<file path="config.mk">
export PLATFORM = asap7
export DESIGN_NAME = m1_ready_seq
export DESIGN_NICKNAME = d
export VERILOG_FILES = /design/src/rtl/m1m3_pkg.sv /design/src/rtl/m1_phase_timer.sv /design/src/rtl/m1_ready_seq.sv
export SDC_FILE = /design/constraint.sdc
export NUM_CORES = 1
export LEC_CHECK = 0
export ABC_CLOCK_PERIOD_IN_PS = 708
export BUFFER_PORTS_ARGS = -buffer_cell BUFx2_ASAP7_75t_R
export CAP_MARGIN = 20
export CORE_MARGIN = 3
export CORE_UTILIZATION = 40
export CORNER = BC
export DETAILED_ROUTE_END_ITERATION = 6
export PLACE_DENSITY = 0.71
export SETUP_SLACK_MARGIN = 15.0
export SYNTH_ARGS = -nofsm -noshare
export SYNTH_HDL_FRONTEND = slang
export SYNTH_SLANG_ARGS = --single-unit
</file>
<file path="constraint.sdc">
# times in ps, capacitances in fF
create_clock -name ck -period 708 [get_ports ck]
set_input_delay 141.6 -clock ck [delete_from_list [all_inputs] [get_ports ck]]
set_output_delay 141.6 -clock ck [all_outputs]
set_load 2 [all_outputs]
</file>
<file path="src/rtl/m1m3_pkg.sv">
// m1m3_pkg: shared types and sizing helpers for the M1->M3 ready/echo link
package m1m3_pkg;
  typedef enum logic [2:0] {S_IDLE, S_ASSERT, S_RELEASE, S_GAP, S_ISOL} m1_seq_state_e;
  localparam int M1M3_ECHO_LAT = 1;
  // the phase timer is shared by the timeout and the gap, so it must hold the larger of the two
  function automatic int tmr_w(int timeout_cyc, int gap_cyc);
    return $clog2((timeout_cyc > gap_cyc ? timeout_cyc : gap_cyc) + 1);
  endfunction
endpackage

</file>
<file path="src/rtl/m1_phase_timer.sv">
// m1_phase_timer: loadable down-counter, expired while it sits at zero
module m1_phase_timer #(
  parameter int W = 4
) (
  input  logic         ck,
  input  logic         srst_n,
  input  logic         load,
  input  logic [W-1:0] load_val,
  output logic         expired
);
  logic [W-1:0] cnt;
  always_ff @(posedge ck)
    if (!srst_n) cnt <= '0;
    else if (load) cnt <= load_val;
    else if (cnt != '0) cnt <= cnt - W'(1);
  assign expired = cnt == '0;
endmodule

</file>
<file path="src/rtl/m1_ready_seq.sv">
// m1_ready_seq: four-phase ready/echo producer with timeout, gap and isolation abort
module m1_ready_seq import m1m3_pkg::*; #(
  parameter int TIMEOUT_CYC = 15,
  parameter int GAP_CYC     = 2,
  parameter int CNT_W       = 16
) (
  input  logic             ck,
  input  logic             srst_n,
  input  logic             isolate_m1m3,
  input  logic             start,
  input  logic             ack_in,
  output logic             data_ready,
  output logic             busy,
  output logic             done,
  output logic             timeout_err,
  output logic             aborted,
  output logic [CNT_W-1:0] xfer_count
);
  localparam int TW = tmr_w(TIMEOUT_CYC, GAP_CYC);
  localparam logic [TW-1:0] TO_LD  = TW'(TIMEOUT_CYC - 1);
  localparam logic [TW-1:0] GAP_LD = TW'(GAP_CYC);
  m1_seq_state_e state, state_nx;
  logic          expired, fin, tmo, abrt, ld;
  logic [TW-1:0] ld_val;
  always_comb begin
    state_nx = state;
    fin      = 1'b0;
    tmo      = 1'b0;
    abrt     = 1'b0;
    unique case (state)
      S_IDLE:    state_nx = isolate_m1m3 ? S_ISOL : start ? S_ASSERT : S_IDLE;
      S_ASSERT: begin
        abrt     = isolate_m1m3;
        tmo      = !isolate_m1m3 && !ack_in && expired;
        state_nx = isolate_m1m3 ? S_ISOL : ack_in ? S_RELEASE : expired ? S_GAP : S_ASSERT;
      end
      S_RELEASE: begin
        abrt     = isolate_m1m3;
        fin      = !isolate_m1m3 && !ack_in;
        tmo      = !isolate_m1m3 && ack_in && expired;
        state_nx = isolate_m1m3 ? S_ISOL : (!ack_in || expired) ? S_GAP : S_RELEASE;
      end
      S_GAP:     state_nx = isolate_m1m3 ? S_ISOL : expired ? S_IDLE : S_GAP;
      S_ISOL:    state_nx = (!isolate_m1m3 && !ack_in) ? S_GAP : S_ISOL;
      default:   state_nx = S_IDLE;
    endcase
  end
  // every state change restarts the timer; only ASSERT/RELEASE/GAP ever look at it
  assign ld     = state_nx != state;
  assign ld_val = state_nx == S_GAP ? GAP_LD : TO_LD;
  m1_phase_timer #(.W(TW)) u_tmr (
    .ck       (ck),
    .srst_n   (srst_n),
    .load     (ld),
    .load_val (ld_val),
    .expired  (expired)
  );
  always_ff @(posedge ck)
    if (!srst_n) begin
      state       <= S_IDLE;
      data_ready  <= 1'b0;
      busy        <= 1'b0;
      done        <= 1'b0;
      timeout_err <= 1'b0;
      aborted     <= 1'b0;
      xfer_count  <= '0;
    end else begin
      state       <= state_nx;
      data_ready  <= state_nx == S_ASSERT;
      busy        <= state_nx != S_IDLE;
      done        <= fin;
      aborted     <= abrt;
      timeout_err <= tmo || (timeout_err && !(state == S_IDLE && state_nx == S_ASSERT));
      xfer_count  <= xfer_count + CNT_W'(fin);
    end
endmodule
</file>
Yosys cells after proc, flatten, opt, wreduce, memory -nomap -nowiden:

Index checks and enable logic that the tools add are counted.

* logic and storage cells: 51
* output and inout bits: 21
* flip-flop bits (word level): 28
* bits of input ports: 5

* reductions and logical operators: 18
* add/sub/neg operators: 2
* multiplexer cells: 16
* equal/unequal tests: 7

Operators with widths (number)
* 16-bit by 1-bit adder with 16-bit output: 1
* 3-bit two-way mux: 5
* 3-bit one-hot mux with 5 select lines: 1
* 4-bit two-way mux: 3
* 3-bit by 2-bit == test with 1-bit output, second input constant: 3
* 3-bit by 1-bit == test with 1-bit output, second input constant: 2
* 1-bit logical AND: 6
* 2-bit two-way mux: 3
* 4-bit logical NOT: 1
* 4-bit nonzero test: 1
* 4-bit by 1-bit subtractor with 4-bit output, second input constant: 1
* 3-bit == test, second input constant: 1
* 1-bit logical NOT: 3
* 3-bit logical NOT: 1
* 1-bit two-way mux: 3
* 3-bit != test: 1
* 3-bit nonzero test: 1
* 1-bit logical OR: 2
* 1-bit one-hot mux with 2 select lines: 1
* 2-bit AND reduction: 1
* 2-bit nonzero test: 1
* 2-bit OR reduction: 1

Logic depth before layout (Yosys ltp):

* depth after elaboration: 10
* gate-level depth with buffers: 7
* gate-level depth less buffers: 6

Cells and area by module:

From an unflattened synthesis, not the netlist that was laid out.

* cell total of the unflattened synthesis: 177
* area total of the unflattened synthesis: 22.147 um2

By module, submodules not included
* m1_ready_seq: cells each 152, seq. area each 6.998 um2, area an instance 18.925 um2, instances 1
* m1_phase_timer: cells each 25, seq. area each 1.166 um2, area an instance 3.222 um2, instances 1

Worst setup path before layout:

OpenSTA, ideal clock, no wires.

* path kind: in2reg
* start point: input ack_in
* end point: register xfer_count[15]
* buffers on the path: 1
* stages: 6
* path slack: 372.7 ps
* setup time: 15.2 ps
* data required time: 692.8 ps
* arrival time: 320.1 ps
* path through: BUFx3 -> OR5x2 -> OR4x2 -> OR5x1 -> OAI21x1 -> AND3x2

* cells in the longest elaborated chain, start to end: 4

RTL lines
* start, declared: RTL line m1_ready_seq.sv:11 `input logic ack_in,`
* 1-bit logical NOT: RTL line m1_ready_seq.sv:39 `fin = !isolate_m1m3 && !ack_in;`
* 1-bit logical AND: RTL line m1_ready_seq.sv:39
* 1-bit two-way mux: RTL line m1_ready_seq.sv:30 `unique case (state)`
* 16-bit by 1-bit adder with 16-bit output: RTL line m1_ready_seq.sv:74 `xfer_count <= xfer_count + CNT_W'(fin);`
* end signal, assigned: RTL line m1_ready_seq.sv:74
* end, declared: RTL line m1_ready_seq.sv:17 `output logic [CNT_W-1:0] xfer_count`

No other way between the ends.
A chain may end at the register's enable or synchronous reset.

Final worst setup path:

Ends and elaborated chain as after synthesis.

==> results.cfg <==
[synthesis]
ys_seq_area_share_pct = 38.9
synth-warning-count = 1
net_count_of_the_mapped_netlist = 172
postSynthCellCount = 167
avg_cell_area_syn_sq_um = 0.126
postSynthRegisterBits = 28
synth.lib_cells_used.distinct = 34
synth_area_sq_um = 21.0

[final_layout]
area_growth_pct = 13.5
insertedDiodeCount = 0
layout.nets = 194
final_cell_mix = DFFHQNx1_ASAP7_75t_R (28), BUFx2_ASAP7_75t_R (28), INVx1_ASAP7_75t_R (26)
drive_gt1_share_pct = 37.2
design_area_sq_um = 23.8

[cts]
clock_tree_from_tritoncts = done
bufs_on_longest_clock_path = 2
post_cts.resized_instances = 0
path_clk_slew_ps = 36
post-cts-setup-buffers = 0
cts_root_buf = BUFx2_ASAP7_75t_R
numClockSinks = 28
post_cts_hold_buffer_count = 0
tritoncts.num_buffers = 3
insertion_delay_ps = 39
clock_h_tree_levels = 1

[timing]
rsz_0062_raised_after_global_routing = false
fmax_mhz = 3300
setup_viol = 0
layout_worst_path_cycle_share_pct = 42.8
final_max_slew_viol_count = 0
headroom_to_the_max_slew_limit_pct = 77.0
worst_slew_pin_slew_ps = 73.7
timing_hold_violations_final = 0
fin_tns_setup_ps = 0
layout_min_cycle_time_ps = 303
setup_slack_ps = 405
clock_skew_ps = 4.32

[floorplan]
dieArea_sq_um = 175
die-height_um = 13.2
width_of_the_die_um = 13.2
initial_core_util_pct = 43.3
ios = 26
core-area_sq_um = 48.5
floorplan.rows = 25

[drt]
detailedRoute.firstIterationViolations = 34
wl_m2_um = 167
topRoutingLayerUsed = M5
antenna_violating_nets_left = 0
dr_wl_m3_um = 160
vias_per_cell = 5.87
detail_route.drc_violations = 0
wl_um = 374
drt-wirelength-per-cell_um = 1.57
detailroute.via_count = 1396
drt_pass1_iterations = 2
wl_m4_um = 32

[pwr]
peakVddDrop_v = 0.00110
fin_total_pwr_w = 0.000109
power_density_nw_per_um2 = 4560
leakagePower_nw = 14.9

[global_route]
grt_max_degree = 27
grt_first_pass_wirelength_um = 619
globalRouteTotalUtil_pct = 2.65
vias_in_the_first_global_route = 1284
grt_remaining_overflow = 0

[placed_design]
globalplace.congestion = 0.513
portBuffers = 25
hpwlAfterDp_um = 305
placed_area_sq_um = 23.5
place_ws_ps = 361

[worst_setup_path]
maximum_net_fanout_on_the_critical_path = 9
startpoint_to_endpoint_class_of_the_critical_path = in2reg
required_ps = 737
worstPathArrival_ps = 332
critical_path.startpoint_type = primary input
endpoint_kind = flop

[min_path]
hold_class = reg2reg

[run]
drv.max_cap_violation_count = 0

[outcome]
outcome = completed
[cell usage after synthesis (all sizes together)]
cell type  number  share of area [%]
AO21            6                2.5
NOR2            6                2.5
OR4             4                2.1
AND4            4                2.0
DFFHQN         28                 39
OR3             7                3.3
AND2           13                5.4
NAND2           8                3.3
OR2             4                1.7
INV            28                6.2
NOR3            1               0.76
AND3           16                6.7
NAND3           1               0.76
OA211           6                3.3
AOI21           2                1.1
AND5            1               0.56
XOR2            2                1.5
AOI22           1               0.69
OAI21           7                3.9
BUF             8                3.5
OR5             5                2.8
AO221           1               0.69
OA21            2               0.97
XNOR2           6                4.7
[report_power, final]
group | internal [W] | total (W) | leakage (nW) | switching (W)
Clock | 0.00000670 | 0.0000250 | 0.179 | 0.0000183
Combinational | 0.00000920 | 0.0000185 | 10.2 | 0.00000925
Sequential | 0.0000623 | 0.0000653 | 4.57 | 0.00000295
[metrics by stage]
| stage | hold slack [ps] | cells | util [%] |
|---|---|---|---|
| floorplan | 46.2 | 167 | - |
| global placement | 48.2 | 234 | 48.5 |
| detailed placement | 48.0 | 234 | 48.5 |
| CTS | 47.6 | 238 | 49.1 |
| global route | 49.6 | 238 | 49.1 |
| finish | 47.8 | 238 | 49.1 |
[sequential cells by signal (all words and copies together) (netlist names)]
register,count
aborted,1
busy,1
data_ready,1
done,1
state,3
timeout_err,1
u_tmr.cnt,4
xfer_count,16
[logic make-up (layout without fill, tap and decap cells)]
| kind of cell | count (synthesis) | count (layout) | share of synthesized area [%] |
|---|---|---|---|
| simple gates | 70 | 70 | 32.0 |
| flops | 28 | 28 | 38.9 |
| buf+inv | 36 | 57 | 9.72 |
| compound gates | 25 | 25 | 13.2 |
| xor+xnor | 8 | 8 | 6.18 |
[worst paths after layout]
kind                  startpoint        endpoint  slack, ps  cells after the start
setup / recovery          ack_in  xfer_count[15]        405                      6
hold / removal    xfer_count[10]  xfer_count[11]         48                      2
setup reg to reg        state[0]  xfer_count[15]        449                      6
hold reg to reg   xfer_count[10]  xfer_count[11]         48                      2
[worst max-delay path, stage by stage]
cell and delay (ps):
BUFx2_ASAP7_75t_R 19, OR5x2_ASAP7_75t_R 49, OR4x2_ASAP7_75t_R 41, OR5x1_ASAP7_75t_R 46, OAI21x1_ASAP7_75t_R 12, AND3x2_ASAP7_75t_R 21
[metal layers]
metal  vias to the layer above  global-route usage, %
M7                           -                      0
M6                           0                      0
M5                           0                   1.13
M4                          13                  0.913
M3                          67                   4.51
M2                         718                   6.35
M1                         598                      -
[area by class of cell]
type / instances / area, sq um
Multi-Input combinational cell: 103 / 10.8
Inverter: 28 / 1.30
Fill cell: 284 / 24.7
Clock inverter: 1 / 0.0729
Sequential cell: 28 / 8.16
Timing Repair Buffer: 25 / 1.82
Clock buffer: 3 / 0.219
Tap cell: 50 / 1.46
(Power assumes the default switching activity.)
